==> config.mk <==
export PLATFORM = ihp-sg13g2
export DESIGN_NAME = comparator_1bit_dataflow
export DESIGN_NICKNAME = d
export VERILOG_FILES = /design/src/rtl/comparator_pkg.sv /design/src/rtl/comparator_1bit_dataflow_bit_cell.sv /design/src/rtl/comparator_1bit_dataflow.sv
export SDC_FILE = /design/constraint.sdc
export NUM_CORES = 1
export LEC_CHECK = 0
export CAP_MARGIN = 25
export CELL_PAD_IN_SITES_DETAIL_PLACEMENT = 1
export CELL_PAD_IN_SITES_GLOBAL_PLACEMENT = 1
export CORE_AREA = 20 20 83 86
export DETAILED_ROUTE_END_ITERATION = 7
export DIE_AREA = 0 0 103 106
export DONT_BUFFER_PORTS = 1
export GPL_ROUTABILITY_DRIVEN = 1
export PLACE_DENSITY = 0.31
export SLEW_MARGIN = 20
export SYNTH_ARGS = -nofsm -noshare
export SYNTH_HDL_FRONTEND = slang
export SYNTH_SLANG_ARGS = --single-unit
==> constraint.sdc <==
create_clock -name clk -period 1 [get_ports clk]
set_input_delay 0.15 -clock clk [delete_from_list [all_inputs] [get_ports clk]]
set_output_delay 0.15 -clock clk [all_outputs]
set_load 0.05 [all_outputs]
==> src/rtl/comparator_pkg.sv <==
// Shared constants for the registered magnitude comparator.
// Flag encodings are in {x,y,z} = {gt,eq,lt} order.
package comparator_pkg;

  typedef logic [2:0] cmp_flags_t;

  localparam cmp_flags_t CMP_GT   = 3'b100;
  localparam cmp_flags_t CMP_EQ   = 3'b010;
  localparam cmp_flags_t CMP_LT   = 3'b001;
  localparam cmp_flags_t CMP_NONE = 3'b000;

endpackage : comparator_pkg

==> src/rtl/comparator_1bit_dataflow_bit_cell.sv <==
// One bit slice of the MSB-first magnitude compare chain.
// Once a more significant bit has decided gt or lt, the decision is
// passed through unchanged; otherwise this bit decides (or passes "equal so far").
module cmp_bit_cell (
  input  logic ai,
  input  logic bi,
  input  logic gt_in,
  input  logic lt_in,
  output logic gt_out,
  output logic lt_out
);

  assign gt_out = gt_in | (~lt_in & ai & ~bi);
  assign lt_out = lt_in | (~gt_in & ~ai & bi);

endmodule : cmp_bit_cell

==> src/rtl/comparator_1bit_dataflow.sv <==
// Unsigned magnitude comparator with registered one-hot gt/eq/lt flags.
// Compare is a dataflow chain of cmp_bit_cell slices; only the result is stored.
module comparator_1bit_dataflow
  import comparator_pkg::*;
#(
  parameter int unsigned WIDTH = 1
) (
  input  logic             clk,
  input  logic             rst_n,
  input  logic             in_valid,
  input  logic [WIDTH-1:0] a,
  input  logic [WIDTH-1:0] b,
  output logic             x,
  output logic             y,
  output logic             z,
  output logic             out_valid
);

  // Chain index WIDTH is the "nothing decided yet" seed above the MSB.
  logic [WIDTH:0] gt_chain;
  logic [WIDTH:0] lt_chain;
  logic           gt;
  logic           eq;
  logic           lt;

  cmp_flags_t flags_d, flags_q;
  logic       out_valid_d, out_valid_q;

  assign gt_chain[WIDTH] = 1'b0;
  assign lt_chain[WIDTH] = 1'b0;

  generate
    for (genvar i = WIDTH - 1; i >= 0; i--) begin : g_chain
      cmp_bit_cell u_cell (
        .ai     (a[i]),
        .bi     (b[i]),
        .gt_in  (gt_chain[i+1]),
        .lt_in  (lt_chain[i+1]),
        .gt_out (gt_chain[i]),
        .lt_out (lt_chain[i])
      );
    end
  endgenerate

  assign gt = gt_chain[0];
  assign lt = lt_chain[0];
  assign eq = ~gt & ~lt;

  // Next-state: capture a fresh result on valid input, otherwise hold flags.
  always_comb begin
    flags_d     = flags_q;
    out_valid_d = 1'b0;
    if (in_valid) begin
      flags_d     = {gt, eq, lt};
      out_valid_d = 1'b1;
    end
  end

  // Result and valid registers, cleared asynchronously.
  always_ff @(posedge clk or negedge rst_n) begin
    if (!rst_n) begin
      flags_q     <= CMP_NONE;
      out_valid_q <= 1'b0;
    end else begin
      flags_q     <= flags_d;
      out_valid_q <= out_valid_d;
    end
  end

  assign {x, y, z} = flags_q;
  assign out_valid = out_valid_q;

  // Unknown operands must never be sampled.
  a_no_x_operands : assert property (@(posedge clk) disable iff (!rst_n)
    in_valid |-> !$isunknown({a, b}));

endmodule : comparator_1bit_dataflow

==> results by group, run 1 <==
Status
  – Run status: completed

Global route
  – Total congestion overflow: 0
  – Gr usage total: 0.983%
  – Initial antenna violation count: 0
  – First-pass GRT wire length: 871 um
  – Vias in the first global route: 94
  – Largest net degree at the start of global routing: 5

Yosys
  – Library cells used by synthesis: 4
  – Register area share after synthesis: just under 70%
  – Post-synth design cell area: between 200 and 300 um2
  – Flop and latch count out of synthesis: 4
  – Post-synthesis average cell area: 28.3 um2
  – Number of warnings printed during yosys synthesis: 1
  – Instance count of the mapped netlist: 10
  – Post-Synthesis Net Count: 15

Clock tree
  – Number of levels in the clock H-tree: 1
  – Number of buffers added for setup after CTS: 0
  – Root cell of the clock tree: sg13g2_buf_2
  – Insertion delay of the later-clocked pin in the worst-skew pair: ~0.14 ns
  – CTS tree: built
  – Post_cts resized: 0
  – # clock sinks: 4
  – Buffer depth of the longest clock path: 2
  – TritonCTS Buffers: 3
  – Count of hold-fix buffers inserted at cts: 0
  – Clock slew at reported path FFs: ~0.030 ns

Die
  – Tap cells: 0
  – Initial core utilization: 7.50%
  – Placement row count: 16
  – Die W: 103 um
  – Boundary pin count: 9
  – Area of the die: 10900 um2
  – Die Span Y: 106 um
  – Area inside the core boundary: 3770 um2

Cells and area
  – Commonest non-fill, non-tap cell in the layout: sg13g2_dfrbpq_1
  – Multi-input combinational cell area: 87.1 um2
  – Storage cell area: 196 um2
  – Area growth from synthesis to final layout: 9.62%
  – Post-layout nets: 20
  – Number of fillers in the final layout: 297
  – Commonest non-fill, non-tap cells in the layout: 4 x sg13g2_dfrbpq_1, 3 x sg13g2_mux2_1, 3 x sg13g2_buf_2
  – Fraction of layout instances using a drive strength above 1: 23.1%
  – ANT cells: 0

Min path
  – Launch instance of the worst min-delay path: in_valid
  – Worst hold path class: in2reg

Setup path
  – Critical path data required time: 0.85 ns
  – R2r startpoint: flags_q[0]
  – Arr. time, crit path: ~0.47 ns
  – Startpoint of the worst setup timing path: flags_q[0]
  – Startpoint Class: flip-flop
  – Worst setup path class: reg2out
  – Critical Path End Type: output pin
  – Largest fanout of any net on the critical path: 2

STA
  – Number of slew-limit violations in the final report: 0
  – Pins over their fanout limit: 0
  – Final total negative setup slack: 0 ns
  – Time the final worst path needs with I/O delays and setup: between 0.6 and 0.7 ns
  – Worst-margin pin slew: 0.245 ns
  – Max-slew headroom: 90.2%
  – Final count of hold timing violations: 0
  – Post-route fraction of the period consumed by the critical path: between 60% and 70%
  – Clk_skew: 0 ns
  – Final number of setup-violating endpoints: 0
  – RSZ-0062 raised after global routing: no
  – Max Clk Rate: 1620 MHz

Placement
  – Routability cong.: approximately 0.52
  – PortBufs: 0

Routing
  – Vias: 76
  – Remaining routing DRC violations: 0
  – Residual antenna-violating net count after detailed routing: 0
  – Routed Wire Length: 600 um
  – Average detailed-routed wire length per instance: 46.2 um
  – Vias per cell: approximately 5.8
  – Drt first pass iters: 3
  – Starting DRC count in detailed routing: 9

Flow run
  – Max Cap Violations: 0

Pwr
  – Post-layout power: 0.375 mW
  – Power per standard cell area: 1210 nW/um2
  – Standby leakage power: 215 nW
  – Maximum resistive drop on vdd: 0.230 mV
[flip-flops by register name (all words and copies together), names as in the netlist]
name       flops
flags_q        3
out_valid      1
[cells in the mapped netlist, drive strengths merged]
cell	n	area [um2]
dfrbpq	4	196
mux2	3	54.4
nor2b	2	18.1
xnor2	1	14.5
[power breakdown]
part | internal, mW | total [mW] | switching, mW
sequential | 0.232 | 0.263 | 0.0311
combinational | 0.0107 | 0.0129 | 0.00222
clock | 0.0585 | 0.0996 | 0.0409
[final timing paths]
kind / endpoint / depth (start not counted) / slack, ns
hold / removal: out_valid / 0 / 0.04
min in group asynchronous: flags_q[0] / 0 / 0.11
setup reg to reg: flags_q[0] / 1 / 0.40
setup / recovery: z / 0 / 0.38
max in group asynchronous: flags_q[2] / 0 / 0.87
hold reg to reg: flags_q[2] / 1 / 0.48
[kinds of logic (layout without fill, tap and decap cells)]
kind of cell	after synthesis	after routing	synth area share (%)
buf+inv	0	3	0
xor+xnor	1	1	5.13
simple gates	2	2	6.41
mux	3	3	19.2
flops	4	4	69.2
[final cells by class]
type	instances	share of cell area (%)
flip-flops and latches	4	63.2
multi-input cells	6	28.1
clock buffers	3	8.77
[stage by stage]
stage / area, um2 / setup WS (ns) / hold slack [ns] / utilization, % / cells
floorplan: 283 / 0.439 / 0.182 / - / 10
finish: 310 / 0.384 / 0.0387 / 8.22 / 13
CTS: 310 / 0.376 / 0.0394 / 8.22 / 13
global route: 310 / 0.356 / 0.0218 / 8.22 / 13
detailed placement: 283 / 0.407 / 0.186 / 7.50 / 10
global placement: 283 / 0.413 / 0.186 / 7.50 / 10
[layer usage]
| metal | GRT usage (%) | part of all wire (%) | wire [um] |
|---|---|---|---|
| Metal2 | 1.61 | 24 | 144 |
| Metal3 | 2.21 | 76 | 455 |
| Metal4 | 0 | 0 | 0 |
| Metal5 | 0 | 0 | 0 |
Power figures use the tool's default switching activity.
==> inputs of run 2 (changes only) <==
--- a/config.mk
+++ b/config.mk
@@ -5,6 +5,7 @@
 export SDC_FILE = /design/constraint.sdc
 export NUM_CORES = 1
 export LEC_CHECK = 0
+export ABC_AREA = 1
 export CAP_MARGIN = 25
 export CELL_PAD_IN_SITES_DETAIL_PLACEMENT = 1
 export CELL_PAD_IN_SITES_GLOBAL_PLACEMENT = 1
@@ -13,7 +14,7 @@
 export DIE_AREA = 0 0 103 106
 export DONT_BUFFER_PORTS = 1
 export GPL_ROUTABILITY_DRIVEN = 1
-export PLACE_DENSITY = 0.31
+export PLACE_DENSITY = 0.32
 export SLEW_MARGIN = 20
 export SYNTH_ARGS = -nofsm -noshare
 export SYNTH_HDL_FRONTEND = slang
==> constraint.sdc (replaced) <==
create_clock -name clk -period 0.8 [get_ports clk]
set_input_delay 0.12 -clock clk [delete_from_list [all_inputs] [get_ports clk]]
set_output_delay 0.12 -clock clk [all_outputs]
set_load 0.05 [all_outputs]
==> run 2 against run 1 <==
Net effect:
- highest routed layer unchanged
- non-clock buffer count increased by 4
- hold slack improved by 0.022 ns
- total power increased by 27%
- first-iteration DRC count decreased by 89%
- largest power group unchanged
- clock skew unchanged
==> results by group, run 2 <==
Status
  – Run status: completed

Setup path
  – Critical path data required time: a little under 0.7 ns
  – Arr. time, crit path: between 0.5 and 0.6 ns
  – WP buf/inv: 1
  – Largest fanout of any net on the critical path: 2
  – Critical path, cell by cell: buf_1
  – Worst setup path class: reg2out
  – Crit. path cell count: 1
  – Startpoint Class: flip-flop
  – Maximum single-stage delay on the critical path: 0.22 ns
  – Cell family contributing the most delay on the critical path: buffers and inverters
  – Critical Path End Type: output pin
  – Depth of the worst register-to-register path: 2
  – Crit path max-delay cell type: sg13g2_buf_1

Routing
  – Vias: 130
  – Residual antenna-violating net count after detailed routing: 0
  – Drt first pass iters: 2
  – Routed Wire Length: 688 um
  – Remaining routing DRC violations: 0
  – Vias per cell: 5.42
  – Starting DRC count in detailed routing: 1
  – Average detailed-routed wire length per instance: 28.7 um

Pwr
  – Power per standard cell area: ~1200 nW/um2
  – Maximum resistive drop on vdd: 3.77 mV
  – Standby leakage power: approximately 210 nW

Global route
  – Largest net degree at the start of global routing: 7
  – Total congestion overflow: 0
  – Initial antenna violation count: 0
  – First-pass GRT wire length: 950 um
  – Vias in the first global route: 142
  – Gr usage total: 1.00%

Cells and area
  – Storage cell area: 196 um2
  – Post-layout nets: 31
  – Register containing the most flip-flops in the final layout: flags_q
  – Number of fillers in the final layout: 294
  – Largest register FFs: 3
  – Commonest non-fill, non-tap cell in the layout: sg13g2_nand2_2
  – Commonest non-fill, non-tap cells in the layout: 6 x sg13g2_nand2_2, 4 x sg13g2_dfrbpq_1, 3 x sg13g2_buf_2, 3 x sg13g2_buf_1, 2 x sg13g2_inv_1
  – Multi-input combinational cell area: 103 um2
  – Fraction of layout instances using a drive strength above 1: 45.8%
  – Fraction of the core area covered by cells at the end of the flow: 10.2%
  – ANT cells: 0
  – Area growth from synthesis to final layout: 20.3%

Yosys
  – Post-synthesis average cell area: 18.9 um2
  – Top flip-flop cell by instance count after synthesis: sg13g2_dfrbpq_1
  – Post-Synthesis Net Count: 22
  – Post-synth design cell area: between 300 and 400 um2
  – Post-synth top cells: 6 x sg13g2_nand2_2, 4 x sg13g2_dfrbpq_1, 2 x sg13g2_inv_1
  – Library cells used by synthesis: 8
  – Number of warnings printed during yosys synthesis: 1
  – Area leader, netlist: sg13g2_dfrbpq_1
  – Register area share after synthesis: 61.0%
  – Top-area cell type share of the netlist area: 61.0%
  – Top area cells in the synthesized netlist: sg13g2_dfrbpq_1 61%, sg13g2_nand2_2 20%, sg13g2_a21oi_2 4.5%
  – Flop and latch count out of synthesis: 4
  – Instance count of the mapped netlist: 17
  – Cell with the most instances after synthesis: sg13g2_nand2_2

STA
  – Final count of hold timing violations: 0
  – Max-slew headroom: around nine tenths
  – Final number of setup-violating endpoints: 0
  – Final Hold Slack: 0.0604 ns
  – Time the final worst path needs with I/O delays and setup: 0.660 ns
  – Final total negative setup slack: 0 ns
  – Worst-margin pin slew: roughly 0.23 ns
  – Least setup slack across all paths after layout: 0.140 ns
  – RSZ-0062 raised after global routing: no
  – Max Clk Rate: around 1500 MHz
  – Pins over their fanout limit: 0
  – Clk_skew: 0 ns
  – Post-route fraction of the period consumed by the critical path: 82.5%
  – Number of slew-limit violations in the final report: 0

Clock tree
  – Number of buffers added for setup after CTS: 0
  – TritonCTS Buffers: 3
  – Number of levels in the clock H-tree: 1
  – Buffer depth of the longest clock path: 2
  – CTS tree: built
  – Insertion delay of the later-clocked pin in the worst-skew pair: 0.14 ns
  – # clock sinks: 4
  – Clock slew at reported path FFs: approximately 0.030 ns
  – Root cell of the clock tree: sg13g2_buf_2

Placement
  – Routability cong.: ~0.50
  – Final HPWL from detailed placement: between 500 and 600 um
  – Pre-CTS worst setup slack: 0.288 ns
  – PortBufs: 0

Min path
  – Worst hold path class: in2reg
  – Hold-critical path depth: 1

Flow run
  – Max Cap Violations: 0

Die
  – Area of the die: 10900 um2
  – Die Span Y: 106 um
  – Tap cells: 0
  – Placement row count: 16
  – Area inside the core boundary: approximately 3800 um2
  – Die W: 103 um
  – Boundary pin count: 9
  – Initial core utilization: 8.51%
-- run 2: power breakdown --
part	switching (mW)	total (mW)	internal, mW
clock network	0.0510	0.124	0.0731
registers	0.00949	0.295	0.286
logic	0.0412	0.0572	0.0160
total	0.102	0.477	0.375
-- run 2: logic make-up after synthesis --
kind of cell	after synthesis	synth area share [%]
AOI/OAI and AO/OA	2	7.34
buffers and inverters	3	6.78
DFF	4	61.0
and+or+nand+nor	8	24.9
-- run 2: per-stage QoR --
step | area [um2] | total power, mW | std cells
final | 386 | 0.477 | 24
after global routing | 386 | 0.503 | 24
after CTS | 370 | 0.480 | 23
after detailed placement | 343 | 0.352 | 20
after global placement | 343 | 0.352 | 20
after floorplan | 321 | 0.339 | 17
-- run 2: layout make-up --
type / instances / area share, %
flip-flops and latches: 4 / 50.7
multi-input cells: 10 / 26.8
repair buffers: 4 / 9.86
clock buffers: 3 / 7.04
inverters: 3 / 5.63
-- run 2: final timing paths --
path / startpoint / to / slack [ns]
worst max-delay path: flags_q[0] / z / 0.14
worst max register to register: flags_q[0] / flags_q[0] / 0.40
worst min register to register: flags_q[2] / flags_q[2] / 0.30
worst min-delay path: in_valid / flags_q[2] / 0.06
min in group asynchronous: rst_n / flags_q[1] / 0.08
max in group asynchronous: rst_n / flags_q[2] / 0.70
-- run 2: what timing repair did --
item                       CTS  global route
hold buffers                 0             1
setup endpoints to repair    0             0
gates resized for setup      0             0
hold endpoints to repair     0             1
-- run 2: metal layers --
| layer | up-vias | part of all wire (%) | wire length, um | GRT usage (%) |
|---|---|---|---|---|
| Metal1 | 68 | - | - | - |
| Metal2 | 62 | 23 | 159 | 1.01 |
| Metal3 | 0 | 77 | 528 | 2.70 |
| Metal4 | 0 | 0 | 0 | 0 |
| Metal5 | - | 0 | 0 | 0 |
==> inputs of run 3 (changes only) <==
--- a/config.mk
+++ b/config.mk
@@ -5,7 +5,7 @@
 export SDC_FILE = /design/constraint.sdc
 export NUM_CORES = 1
 export LEC_CHECK = 0
-export ABC_AREA = 1
+export ABC_AREA = 0
 export CAP_MARGIN = 25
 export CELL_PAD_IN_SITES_DETAIL_PLACEMENT = 1
 export CELL_PAD_IN_SITES_GLOBAL_PLACEMENT = 1
@@ -14,7 +14,7 @@
 export DIE_AREA = 0 0 103 106
 export DONT_BUFFER_PORTS = 1
 export GPL_ROUTABILITY_DRIVEN = 1
-export PLACE_DENSITY = 0.32
+export PLACE_DENSITY = 0.31
 export SLEW_MARGIN = 20
 export SYNTH_ARGS = -nofsm -noshare
 export SYNTH_HDL_FRONTEND = slang
==> run 3 against run 2 <==
Net effect:
- design area is 9.9% lower
- sequential cell count unchanged
- largest cell class unchanged
- sequential share of layout area grew 5.5 points
- final cell count down 29%
- core utilization decreased by 1.0 points
- critical path type unchanged
- count of clock-buffer cells in the layout unchanged
- first-iteration DRC count increased to 8.0 times the previous value
- sequential power rose by 1%
- die area stayed put
==> results by group, run 3 (same netlist as run 1, synthesis figures left out) <==
Routing
  – Average detailed-routed wire length per instance: 37.4 um
  – Remaining routing DRC violations: 0
  – Routed Wire Length: between 600 and 700 um
  – Starting DRC count in detailed routing: 8
  – Drt first pass iters: 2
  – Residual antenna-violating net count after detailed routing: 0
  – Vias: 88
  – Vias per cell: around 5.2

Setup path
  – R2r setup slk: 0.39 ns
  – Crit path max-delay cell type: sg13g2_buf_1
  – Critical path, cell by cell: buf_1
  – Critical path data required time: 0.68 ns
  – Maximum single-stage delay on the critical path: 0.21 ns
  – Cell family contributing the most delay on the critical path: buffers and inverters
  – WP buf/inv: 1
  – Arr. time, crit path: ~0.54 ns
  – Startpoint Class: flip-flop
  – Critical Path End Type: output pin
  – Worst setup path class: reg2out
  – Largest fanout of any net on the critical path: 2

Die
  – Tap cells: 0
  – Die Span Y: 106 um
  – Boundary pin count: 9
  – Placement row count: 16
  – Area of the die: 10900 um2
  – Area inside the core boundary: between 3000 and 4000 um2
  – Initial core utilization: about 7.5%
  – Die W: 103 um

Cells and area
  – Area growth from synthesis to final layout: 23.1%
  – Commonest non-fill, non-tap cell in the layout: sg13g2_dfrbpq_1
  – Commonest non-fill, non-tap cells in the layout: 4 x sg13g2_dfrbpq_1, 3 x sg13g2_mux2_1, 3 x sg13g2_buf_2, 3 x sg13g2_buf_1, 2 x sg13g2_nor2b_1
  – Register containing the most flip-flops in the final layout: flags_q
  – Fraction of layout instances using a drive strength above 1: 17.6%
  – Largest register FFs: 3
  – Number of fillers in the final layout: 294
  – Final Instance Area: 348 um2
  – ANT cells: 0
  – Number of non-filler instances in the completed layout: 17
  – Post-layout nets: 24

Pwr
  – Maximum resistive drop on vdd: 0.591 mV
  – Standby leakage power: 214 nW
  – Post-layout power: 0.475 mW
  – Power per standard cell area: 1360 nW/um2

STA
  – Time the final worst path needs with I/O delays and setup: between 0.6 and 0.7 ns
  – Clk_skew: 0 ns
  – Final number of setup-violating endpoints: 0
  – Max-slew headroom: 91.0%
  – Final total negative setup slack: 0 ns
  – Post-route fraction of the period consumed by the critical path: 81.9%
  – Final Hold Slack: 0.0808 ns
  – Number of slew-limit violations in the final report: 0
  – Final count of hold timing violations: 0
  – Worst-margin pin slew: 0.227 ns
  – RSZ-0062 raised after global routing: no
  – Max Clk Rate: 1530 MHz
  – Pins over their fanout limit: 0

Global route
  – Initial antenna violation count: 0
  – Vias in the first global route: 102
  – Gr usage total: 0.973%
  – Total congestion overflow: 0
  – First-pass GRT wire length: 856 um
  – Largest net degree at the start of global routing: 5

Clock tree
  – Number of levels in the clock H-tree: 1
  – Clock slew at reported path FFs: 0.03 ns
  – Buffer depth of the longest clock path: 2
  – Root cell of the clock tree: sg13g2_buf_2
  – Post_cts resized: 0
  – Number of buffers added for setup after CTS: 0
  – TritonCTS Buffers: 3
  – Insertion delay of the later-clocked pin in the worst-skew pair: 0.13 ns
  – # clock sinks: 4
  – CTS tree: built

Flow run
  – Max Cap Violations: 0

Status
  – Run status: completed

Placement
  – PortBufs: 0
  – DP Area: 305 um2
  – Placed Instances: 13
  – Routability cong.: 0.516

Min path
  – Worst hold path class: in2async
[run 3: cell count changes in the layout (fill, tap and decap cells not counted), moves of 2 or more]
cell | previous run | this run
sg13g2_inv_1 | 2 | 0
sg13g2_nor2b_1 | 0 | 2
sg13g2_nand2_2 | 6 | 0
sg13g2_mux2_1 | 0 | 3
[run 3: timing repair]
action,4_1_cts,5_1_grt
endpoints found under the hold margin,0,1
hold buffers,0,1
setup endpoints to repair,0,0
[run 3: area by class of cell]
class | count | area, um2 | area share [%]
Clock buffer | 3 | 27.2 | 7.81
Multi-Input combinational cell | 6 | 87.1 | 25.0
Sequential cell | 4 | 196 | 56.2
Timing Repair Buffer | 4 | 38.1 | 10.9
[run 3: path summary, 6_finish.rpt]
check / cells past startpoint / from / to
worst max-delay path: 1 / flags_q[0] / z
worst min-delay path: 0 / rst_n / out_valid
worst max register to register: 1 / flags_q[0] / flags_q[0]
worst min register to register: 1 / flags_q[2] / flags_q[2]
max in group asynchronous: 0 / rst_n / flags_q[0]
min in group clk: 1 / in_valid / flags_q[2]
[run 3: stage by stage]
step,setup slack [ns],util [%]
global route,0.106,9.23
CTS,0.131,8.80
detailed placement,0.283,8.08
finish,0.145,9.23
global placement,0.294,8.08
floorplan,0.239,-
[run 3: power breakdown]
| part | switching [mW] | internal [mW] |
|---|---|---|
| Clock | 0.0464 | 0.0730 |
| Combinational | 0.0348 | 0.0208 |
| Sequential | 0.00984 | 0.290 |
| Total | 0.0910 | 0.383 |
[run 3: layer usage]
layer / routed length (um) / track usage (%) / vias up
Metal5: 0 / 0 / -
Metal4: 0 / 0 / 0
Metal3: 485 / 2.30 / 0
Metal2: 151 / 1.43 / 37
Metal1: - / - / 51
